<file path="src/rtl/rf_seq_ctrl_if.sv">
// Command and register-file bus of the register-transfer sequencer.
// The master modport is the sequencer's view; slave is the command source / register file side.
interface rf_seq_ctrl_if #(
  parameter int WIDTH  = 16,
  parameter int ADDR_W = 3
);
  logic              cmd_valid;
  logic              cmd_ready;
  logic [2:0]        cmd_op;
  logic [ADDR_W-1:0] cmd_dst;
  logic [ADDR_W-1:0] cmd_src_a;
  logic [ADDR_W-1:0] cmd_src_b;
  logic [WIDTH-1:0]  cmd_imm;
  logic [ADDR_W-1:0] rf_rd_addr_a;
  logic [ADDR_W-1:0] rf_rd_addr_b;
  logic [WIDTH-1:0]  rf_d_out_a;
  logic [WIDTH-1:0]  rf_d_out_b;
  logic              rf_wr;
  logic [ADDR_W-1:0] rf_wr_addr;
  logic [WIDTH-1:0]  rf_d_in;
  logic              done;
  logic [WIDTH-1:0]  result;
  logic              carry;
  logic              zero;

  modport master (
    input  cmd_valid, cmd_op, cmd_dst, cmd_src_a, cmd_src_b, cmd_imm,
    input  rf_d_out_a, rf_d_out_b,
    output cmd_ready, rf_rd_addr_a, rf_rd_addr_b, rf_wr, rf_wr_addr, rf_d_in,
    output done, result, carry, zero
  );

  modport slave (
    output cmd_valid, cmd_op, cmd_dst, cmd_src_a, cmd_src_b, cmd_imm,
    output rf_d_out_a, rf_d_out_b,
    input  cmd_ready, rf_rd_addr_a, rf_rd_addr_b, rf_wr, rf_wr_addr, rf_d_in,
    input  done, result, carry, zero
  );
endinterface

</file>
<file path="src/rtl/rf_seq_ctrl.sv">
// Register-transfer sequencer: one command at a time through READ, EXEC and WRITE,
// driving both register-file read ports, a 16-bit ALU and the write-back port.
module rf_seq_ctrl #(
  parameter int WIDTH  = 16,
  parameter int ADDR_W = 3
) (
  input  logic          clk,
  input  logic          reset,
  rf_seq_ctrl_if.master bus
);
  localparam logic [2:0] OP_MOV = 3'b000;
  localparam logic [2:0] OP_ADD = 3'b001;
  localparam logic [2:0] OP_SUB = 3'b010;
  localparam logic [2:0] OP_AND = 3'b011;
  localparam logic [2:0] OP_OR  = 3'b100;
  localparam logic [2:0] OP_XOR = 3'b101;
  localparam logic [2:0] OP_LDI = 3'b110;
  localparam logic [2:0] OP_NOP = 3'b111;

  typedef enum logic [1:0] {IDLE, READ, EXEC, WRITE} state_t;

  state_t            state, state_nxt;
  logic              accept;
  logic              ready_c, done_c, wr_c;
  logic [2:0]        op_q;
  logic [ADDR_W-1:0] dst_q, src_a_q, src_b_q;
  logic [WIDTH-1:0]  imm_q, opa_q, opb_q;
  logic [WIDTH-1:0]  result_q, d_in_q;
  logic [ADDR_W-1:0] wr_addr_q;
  logic              carry_q, zero_q;
  logic [WIDTH:0]    alu_res;

  // MSB of the return value is the carry flag, the rest is the result.
  function automatic logic [WIDTH:0] alu(input logic [2:0] op,
                                         input logic [WIDTH-1:0] a,
                                         input logic [WIDTH-1:0] b,
                                         input logic [WIDTH-1:0] imm);
    logic [WIDTH:0] r;
    r = '0;
    case (op)
      OP_MOV:  r = {1'b0, a};
      OP_ADD:  r = {1'b0, a} + {1'b0, b};
      OP_SUB:  r = {(a >= b), a - b};
      OP_AND:  r = {1'b0, a & b};
      OP_OR:   r = {1'b0, a | b};
      OP_XOR:  r = {1'b0, a ^ b};
      OP_LDI:  r = {1'b0, imm};
      default: r = '0;
    endcase
    return r;
  endfunction

  assign alu_res = alu(op_q, opa_q, opb_q, imm_q);

  always_ff @(posedge clk) begin
    if (reset) state <= IDLE;
    else       state <= state_nxt;
  end

  always_comb begin
    state_nxt = state;
    ready_c   = 1'b0;
    done_c    = 1'b0;
    wr_c      = 1'b0;
    accept    = 1'b0;
    case (state)
      IDLE: begin
        ready_c = !reset;
        if (bus.cmd_valid && !reset) begin
          accept    = 1'b1;
          state_nxt = READ;
        end
      end
      READ:  state_nxt = EXEC;
      EXEC:  state_nxt = WRITE;
      WRITE: begin
        done_c    = 1'b1;
        wr_c      = (op_q != OP_NOP);
        state_nxt = IDLE;
      end
      default: state_nxt = IDLE;
    endcase
  end

  always_ff @(posedge clk) begin
    if (reset) begin
      op_q      <= '0;
      dst_q     <= '0;
      src_a_q   <= '0;
      src_b_q   <= '0;
      imm_q     <= '0;
      opa_q     <= '0;
      opb_q     <= '0;
      result_q  <= '0;
      carry_q   <= 1'b0;
      zero_q    <= 1'b0;
      wr_addr_q <= '0;
      d_in_q    <= '0;
    end else begin
      // IDLE -> READ: command fields captured once, later cmd_* changes are ignored
      if (accept) begin
        op_q    <= bus.cmd_op;
        dst_q   <= bus.cmd_dst;
        src_a_q <= bus.cmd_src_a;
        src_b_q <= bus.cmd_src_b;
        imm_q   <= bus.cmd_imm;
      end
      // READ -> EXEC: operands sampled before any write of this command
      if (state == READ) begin
        opa_q <= bus.rf_d_out_a;
        opb_q <= bus.rf_d_out_b;
      end
      // EXEC -> WRITE: NOP keeps the previous result and flags
      if (state == EXEC) begin
        wr_addr_q <= dst_q;
        if (op_q != OP_NOP) begin
          result_q <= alu_res[WIDTH-1:0];
          carry_q  <= alu_res[WIDTH];
          zero_q   <= (alu_res[WIDTH-1:0] == '0);
          d_in_q   <= alu_res[WIDTH-1:0];
        end else begin
          d_in_q   <= result_q;
        end
      end
    end
  end

  assign bus.cmd_ready    = ready_c;
  assign bus.rf_rd_addr_a = src_a_q;
  assign bus.rf_rd_addr_b = src_b_q;
  assign bus.rf_wr        = wr_c;
  assign bus.rf_wr_addr   = wr_addr_q;
  assign bus.rf_d_in      = d_in_q;
  assign bus.done         = done_c;
  assign bus.result       = result_q;
  assign bus.carry        = carry_q;
  assign bus.zero         = zero_q;
endmodule

</file>
<file path="src/flat_wrapper.sv">
// flat-port wrapper written by rule: the top's interface ports become plain ports
module rf_seq_ctrl_flat 
#(
  parameter int WIDTH  = 16,
  parameter int ADDR_W = 3
)
  (clk, reset, bus_cmd_valid, bus_cmd_op, bus_cmd_dst, bus_cmd_src_a, bus_cmd_src_b, bus_cmd_imm, bus_rf_d_out_a, bus_rf_d_out_b, bus_cmd_ready, bus_rf_rd_addr_a, bus_rf_rd_addr_b, bus_rf_wr, bus_rf_wr_addr, bus_rf_d_in, bus_done, bus_result, bus_carry, bus_zero);
  rf_seq_ctrl_if #(.WIDTH(WIDTH), .ADDR_W(ADDR_W)) bus_i ();
  input  logic clk;
  input  logic reset;
  input wire logic [$bits(bus_i.cmd_valid)-1:0] bus_cmd_valid;
  input wire logic [$bits(bus_i.cmd_op)-1:0] bus_cmd_op;
  input wire logic [$bits(bus_i.cmd_dst)-1:0] bus_cmd_dst;
  input wire logic [$bits(bus_i.cmd_src_a)-1:0] bus_cmd_src_a;
  input wire logic [$bits(bus_i.cmd_src_b)-1:0] bus_cmd_src_b;
  input wire logic [$bits(bus_i.cmd_imm)-1:0] bus_cmd_imm;
  input wire logic [$bits(bus_i.rf_d_out_a)-1:0] bus_rf_d_out_a;
  input wire logic [$bits(bus_i.rf_d_out_b)-1:0] bus_rf_d_out_b;
  output wire logic [$bits(bus_i.cmd_ready)-1:0] bus_cmd_ready;
  output wire logic [$bits(bus_i.rf_rd_addr_a)-1:0] bus_rf_rd_addr_a;
  output wire logic [$bits(bus_i.rf_rd_addr_b)-1:0] bus_rf_rd_addr_b;
  output wire logic [$bits(bus_i.rf_wr)-1:0] bus_rf_wr;
  output wire logic [$bits(bus_i.rf_wr_addr)-1:0] bus_rf_wr_addr;
  output wire logic [$bits(bus_i.rf_d_in)-1:0] bus_rf_d_in;
  output wire logic [$bits(bus_i.done)-1:0] bus_done;
  output wire logic [$bits(bus_i.result)-1:0] bus_result;
  output wire logic [$bits(bus_i.carry)-1:0] bus_carry;
  output wire logic [$bits(bus_i.zero)-1:0] bus_zero;
  assign bus_i.cmd_valid = bus_cmd_valid;
  assign bus_i.cmd_op = bus_cmd_op;
  assign bus_i.cmd_dst = bus_cmd_dst;
  assign bus_i.cmd_src_a = bus_cmd_src_a;
  assign bus_i.cmd_src_b = bus_cmd_src_b;
  assign bus_i.cmd_imm = bus_cmd_imm;
  assign bus_i.rf_d_out_a = bus_rf_d_out_a;
  assign bus_i.rf_d_out_b = bus_rf_d_out_b;
  assign bus_cmd_ready = bus_i.cmd_ready;
  assign bus_rf_rd_addr_a = bus_i.rf_rd_addr_a;
  assign bus_rf_rd_addr_b = bus_i.rf_rd_addr_b;
  assign bus_rf_wr = bus_i.rf_wr;
  assign bus_rf_wr_addr = bus_i.rf_wr_addr;
  assign bus_rf_d_in = bus_i.rf_d_in;
  assign bus_done = bus_i.done;
  assign bus_result = bus_i.result;
  assign bus_carry = bus_i.carry;
  assign bus_zero = bus_i.zero;
  rf_seq_ctrl #(.WIDTH(WIDTH), .ADDR_W(ADDR_W)) u_core (.clk(clk), .reset(reset), .bus(bus_i));
endmodule
</file>
<file path="config.mk">
export PLATFORM = ihp-sg13g2
export DESIGN_NAME = rf_seq_ctrl_flat
export DESIGN_NICKNAME = d
export VERILOG_FILES = /design/src/rtl/rf_seq_ctrl_if.sv /design/src/rtl/rf_seq_ctrl.sv /design/src/flat_wrapper.sv
export SDC_FILE = /design/constraint.sdc
export NUM_CORES = 1
export LEC_CHECK = 0
export ABC_AREA = 1
export BUFFER_PORTS_ARGS = -buffer_cell sg13g2_buf_2
export CAP_MARGIN = 10
export CORE_ASPECT_RATIO = 1.5
export CORE_MARGIN = 25
export CORE_UTILIZATION = 57
export DETAILED_ROUTE_END_ITERATION = 8
export PLACE_DENSITY = 0.83
export SKIP_LAST_GASP = 1
export SLEW_MARGIN = 15
export SYNTH_ARGS = -nofsm -noshare
export SYNTH_HDL_FRONTEND = slang
export SYNTH_SLANG_ARGS = --single-unit
</file>
<file path="constraint.sdc">
create_clock -name clk -period 2.8 [get_ports clk]
set_input_delay 0.28 -clock clk [delete_from_list [all_inputs] [get_ports clk]]
set_output_delay 0.28 -clock clk [all_outputs]
set_load 0.01 [all_outputs]
</file>
==> results.cfg, run 1 <==
[worst_setup_path]
max_stage_delay_ps = 240
critPathMaxFanout = 6
arrival_ps = 2700
path_depth = 23
critPathCaptureType = register
reg2reg_to = u_core.bus.zero$_SDFFE_PP0P_
reg2reg_setup_slack_ps = 280
critPathRequiredTime_ps = 2970
critPathLaunchType = register
crit_buf_inv = 0
critPathKind = register to register
r2r_start = u_core.opa_q[1]$_SDFFE_PP0P_
crit_chain = xor2_1, nand2_2, nand2_2, nand2_2, nand3_1, nand3_1, nand3_1, nand3_1, nand2_2, nand3_1, nand2b_2, nand2_2, o21ai_1, nand3_1, nand2b_2, nand3_1, nand2_2, nand2_2, nand3_1, nand2_2, nor2_2, nand2_2, a21oi_2
critPathSlowestCell = dfrbpq_1
cpLargestDelayFamily = simple AND/OR/NAND/NOR gates
crit_top_cell = nand2_2
reg2reg_depth = 23

[detailed_routing]
dr.pass1.iters = 5
wl_metal2_microns = 10900
drt_iter0_drc = 441
dr_wl_metal3_microns = 9070
post_drt_wl_per_cell_microns = 22.7
vias_per_cell = 5.84
drcViolationCount = 0
wl_microns = 21600
top_layer = Metal5
vias = 5559
antenna_left = 0
wl_metal4_microns = 1640

[global_routing]
grt_max_degree = 17
grt_pass1_vias = 5304
track_usage_pct = 9.29
antenna_found_initial = 0
globalRoute.totalOverflow = 0
grt_pass1_wl_microns = 33900

[floorplan]
n_tap_cell = 0
coreArea_sq_mm = 0.0161
die_area_sq_mm = 0.0322
fp.dieW_microns = 155
core.rowCount = 41
io_pins = 109
start_util_pct = 58.5
dieHeight_microns = 208

[synth]
synth_ff_type = dfrbpq_1
synth_top_area_cell = dfrbpq_1
yosys.cell_count.top_type = inv_1
synth_common_cells = 119 x inv_1, 107 x a21oi_1, 105 x nand2_1
ys_seq_area_share_pct = 43.1
yosys-top-cells-area = dfrbpq_1 43%, a21oi_1 10%, o21ai_1 10%, nand2_1 8.1%, inv_1 6.9%
syn_avg_cell_area_sq_um = 12.9
synthDistinctLibCells = 28
ys_warn_count = 1
synth.top_cell.area_share_pct = 43.1
synth_seq_cells = 83
synth_cells = 731
synthesis.area_sq_mm = 0.00944

[timing]
fin_setup_tns_ps = 0
hold_viol_final = 0
period_minus_slack_ps = 2520
setup_viol = 0
finalMaxSlewViolations = 0
timing.fmax_mhz = 396
finClkSkew_ps = 9.13
worst_slew_pin_slew_ps = 502
holdWs_ps = 127
slew_headroom_pct = 80.0
timing.final.crit_share_pct = 90.1
fanout_violations = 1
rsz0062_at_grt = no

[layout]
drive_gt1_share_pct = 16.0
n_antenna_cell = 0
syn2layout_area_growth_pct = 24.6
nNetsFinal = 1004

[clocking]
cts_tree = built
ctsHtreeMaxLevel = 4
ctsRootBufferMaster = buf_8
cts_buffer_depth = 2
hold_buffers = 0
cts.sinks = 83
post_cts_resized = 0
cts_buffers = 17
cts_setup_buffers = 0
clk_latency_ps = 300
cts.clk_slew.worst_paths_ps = 30

[placement]
dpl.hpwl_microns = 17700
gp_congestion = 0.585
portBuffers = 108

[power_and_ir_drop]
power.density_mw_per_mm2 = 299
ir_worst_vdd_uv = 3970
power_leakage_nw = 339

[min_path]
whs_endpoint = u_core.bus.zero$_SDFFE_PP0P_
hp-class = primary input to register
hold_depth = 2
hold_start = reset

[outcome]
status = finished with violations
violations = fanout limit

[run]
max_cap_viol_count = 0
how the worst max path moves through the flow:
stage / start / to / slack, ps
2_1_floorplan: u_core.opa_q[1]$_SDFFE_PP0P_ / u_core.bus.zero$_SDFFE_PP0P_ / 720
3_3_place_gp: u_core.opb_q[0]$_SDFFE_PP0P_ / u_core.bus.zero$_SDFFE_PP0P_ / 460
3_5_place_dp: u_core.opa_q[1]$_SDFFE_PP0P_ / u_core.bus.zero$_SDFFE_PP0P_ / 340
4_1_cts: u_core.opa_q[1]$_SDFFE_PP0P_ / u_core.bus.zero$_SDFFE_PP0P_ / 310
5_1_grt: u_core.opb_q[0]$_SDFFE_PP0P_ / u_core.bus.zero$_SDFFE_PP0P_ / 20
6_report: u_core.opa_q[1]$_SDFFE_PP0P_ / u_core.bus.zero$_SDFFE_PP0P_ / 280
per-stage QoR:
step / power, mW / instances / instance area [sq um] / setup slack (ps) / utilization (%)
2_1_floorplan: 2.10 / 813 / 10000 / 720 / -
4_1_cts: 3.53 / 952 / 11800 / 310 / 72.8
5_1_grt: 3.65 / 952 / 11800 / 21.6 / 72.9
3_3_place_gp: 2.24 / 922 / 10900 / 461 / 67.7
6_report: 3.52 / 952 / 11800 / 277 / 72.9
3_5_place_dp: 2.26 / 922 / 10900 / 341 / 67.7
layout by cell type (no fill, tap or decap):
cell and count:
buf_1 47, buf_2 108, nor3_1 6, or2_1 1, a21o_1 3, nor2b_1 3
a22oi_1 12, nor2_1 48, a21oi_2 2, o21ai_1 104, buf_16 16, a21oi_1 107
nand4_1 4, nand2_2 18, nand2b_2 2, nor2_2 3, tiehi 83, xor2_1 1
nand3b_1 1, a221oi_1 11, nor2b_2 2, buf_8 1, nand2b_1 5, inv_1 132
nand3_1 40, dfrbpq_1 83, nor4_1 1, xnor2_1 5, nand2_1 103
logic make-up (layout without fill, tap and decap cells):
group | after synthesis | in the layout | synth area share, %
flops | 83 | 83 | 43.1
simple gates | 237 | 237 | 20.5
other cells | 1 | 83 | 0.0769
buf+inv | 165 | 304 | 11.3
xor+xnor | 6 | 6 | 0.923
compound gates | 239 | 239 | 24.1
registers in the layout, summed over array words and instances (netlist names):
name / cells
u_core.bus.rf_rd_addr_b: 3
u_core.dst_q: 3
u_core.bus.rf_rd_addr_a: 3
u_core.state: 2
u_core.bus.rf_wr_addr: 3
u_core.op_q: 3
u_core.bus.carry: 1
u_core.bus.zero: 1
u_core.imm_q: 16
u_core.opa_q: 16
u_core.opb_q: 16
u_core.bus.result: 16
where the power goes:
group | total, mW | internal, mW | switching (mW)
Combinational | 0.484 | 0.168 | 0.317
Sequential | 1.77 | 1.72 | 0.0501
Clock | 1.26 | 0.868 | 0.394
routing by layer:
metal	track usage (%)	vias up
Metal1	-	2819
Metal2	24.7	2456
Metal3	13.4	273
Metal4	0.502	11
Metal5	0	-
layout make-up:
type / instances / area, sq um
clock buffers: 17 / 749
clock inverters: 13 / 70.8
fillers: 803 / 4380
inverters: 119 / 648
multi-input cells: 482 / 4300
flip-flops and latches: 83 / 4070
tie cells: 83 / 602
repair buffers: 155 / 1320
Note: power is estimated with default switching activity, not from simulation.
==> inputs of run 2 (changes only) <==
- PLACE_DENSITY: 0.83 -> default
- PLACE_DENSITY_LB_ADDON: default -> 0.05
==> results.cfg, run 2 (same netlist as run 1, synthesis figures left out) <==
[power_and_ir_drop]
ir_worst_vdd_uv = 4490
power_leakage_nw = 333
power.density_mw_per_mm2 = 299
switching_share_pct = 21.5
p_total_mw = 3.51
p_sw_uw = 756
clkPwrFrac_pct = 36.0
power.share.sequential_pct = 50.4
comb_power_share_pct = 13.6
internal_power_mw = 2.76

[detailed_routing]
vias = 5400
antenna_left = 0
dr.pass1.iters = 5
drcViolationCount = 0
vias_per_cell = 5.68
drt_iter0_drc = 301
post_drt_wl_per_cell_microns = 22.6
wl_microns = 21500

[run]
max_cap_viol_count = 0

[floorplan]
coreArea_sq_mm = 0.0161
io_pins = 109
dieHeight_microns = 208
core.rowCount = 41
fp.dieW_microns = 155
start_util_pct = 58.5
die_area_sq_mm = 0.0322
n_tap_cell = 0

[timing]
worst_slew_pin_slew_ps = 454
finClkSkew_ps = 5.13
fanout_violations = 1
setup_viol = 0
rsz0062_at_grt = no
hold_viol_final = 0
period_minus_slack_ps = 2450
timing.final.crit_share_pct = 87.6
finalMaxSlewViolations = 0
timing.fmax_mhz = 408
fin_setup_tns_ps = 0
slew_headroom_pct = 81.9

[worst_setup_path]
critPathMaxFanout = 4
critPathLaunchType = register
crit_buf_inv = 1
critPathCaptureType = register
path_depth = 31
critPathSlowestCell = dfrbpq_1
crit_top_cell = nand2_1
crit_start = u_core.opb_q[1]$_SDFFE_PP0P_
cpLargestDelayFamily = simple AND/OR/NAND/NOR gates
critPathRequiredTime_ps = 2980
r2r_start = u_core.opb_q[1]$_SDFFE_PP0P_
reg2reg_depth = 31
critPathKind = register to register
max_stage_delay_ps = 210
arrival_ps = 2630

[clocking]
hold_buffers = 0
clk_latency_ps = 300
cts_buffer_depth = 2
cts.clk_slew.worst_paths_ps = 30
cts_buffers = 17
ctsHtreeMaxLevel = 4
ctsRootBufferMaster = buf_8
cts.sinks = 83
cts_tree = built

[global_routing]
metal2_usage_pct = 24.2
grt_pass1_wl_microns = 34100
globalRoute.totalOverflow = 0
grt_max_degree = 17
grt_pass1_vias = 5307
busiest_layer = Metal2
grtUsagemetal4_pct = 0.531
track_usage_pct = 9.36
antenna_found_initial = 0
use_metal3_pct = 14.0

[placement]
dpl.hpwl_microns = 17500
placed_cells = 919
portBuffers = 108
gp_congestion = 0.569

[min_path]
hold_start = reset
hold_depth = 2
hp-class = primary input to register

[outcome]
status = finished with violations
violations = fanout limit

[layout]
n_antenna_cell = 0
n_fill_cell = 834
nNetsFinal = 1003
fin_util_pct = 72.8
final_cells = 951
final_cell_mix = 132 x inv_1, 108 x buf_2, 107 x a21oi_1
layout_commonest_cell = inv_1
syn2layout_area_growth_pct = 24.5
drive_gt1_share_pct = 15.9
## run 2: changes by cell type in the layout (fill, tap and decap cells not counted)
cell	change
buf_1	-1
nand2_1	+1
nand2_2	-1
## run 2: power by group through the flow
stage          combinational (mW)  sequential, mW  clock [mW]
3_3_place_gp                0.453            1.78           0
6_report                    0.478            1.77        1.26
2_1_floorplan               0.323            1.77           0
5_1_grt                     0.542            1.78        1.33
3_5_place_dp                0.465            1.79           0
4_1_cts                     0.470            1.77        1.29
## run 2: worst paths after layout
kind / slack (ps) / to
setup / recovery: 350 / u_core.bus.zero$_SDFFE_PP0P_
hold reg to reg: 290 / u_core.bus.rf_rd_addr_b[2]$_SDFFE_PP0P_
setup reg to reg: 350 / u_core.bus.zero$_SDFFE_PP0P_
hold / removal: 130 / u_core.bus.zero$_SDFFE_PP0P_
## run 2: stage by stage
stage          worst slack (ps)  cell area, sq um  hold slack, ps
2_1_floorplan               720             10000             265
3_3_place_gp                399             10900             275
3_5_place_dp                318             10900             283
4_1_cts                     305             11700             117
5_1_grt                    41.8             11800             118
6_report                    347             11800             133
## run 2: layout make-up
type	instances	area (sq um)	share of cell area, %
sequential	83	4070	34.6
clock inverter	13	70.8	0.602
tie	83	602	5.13
clock buffer	17	749	6.38
timing repair buffer	154	1310	11.2
multi-input combinational	482	4300	36.6
inverter	119	648	5.51
## run 2: timing repair
action | in CTS | in global routing
setup endpoints to repair | 0 | 3
resized for setup | 0 | 2
setup buffers | 0 | 2
## run 2: routing by layer
metal   share of wire [%]  wire length, microns
Metal2                 50                 10700
Metal3                 43                  9350
Metal4                6.9                  1480
Metal5              0.051                    11
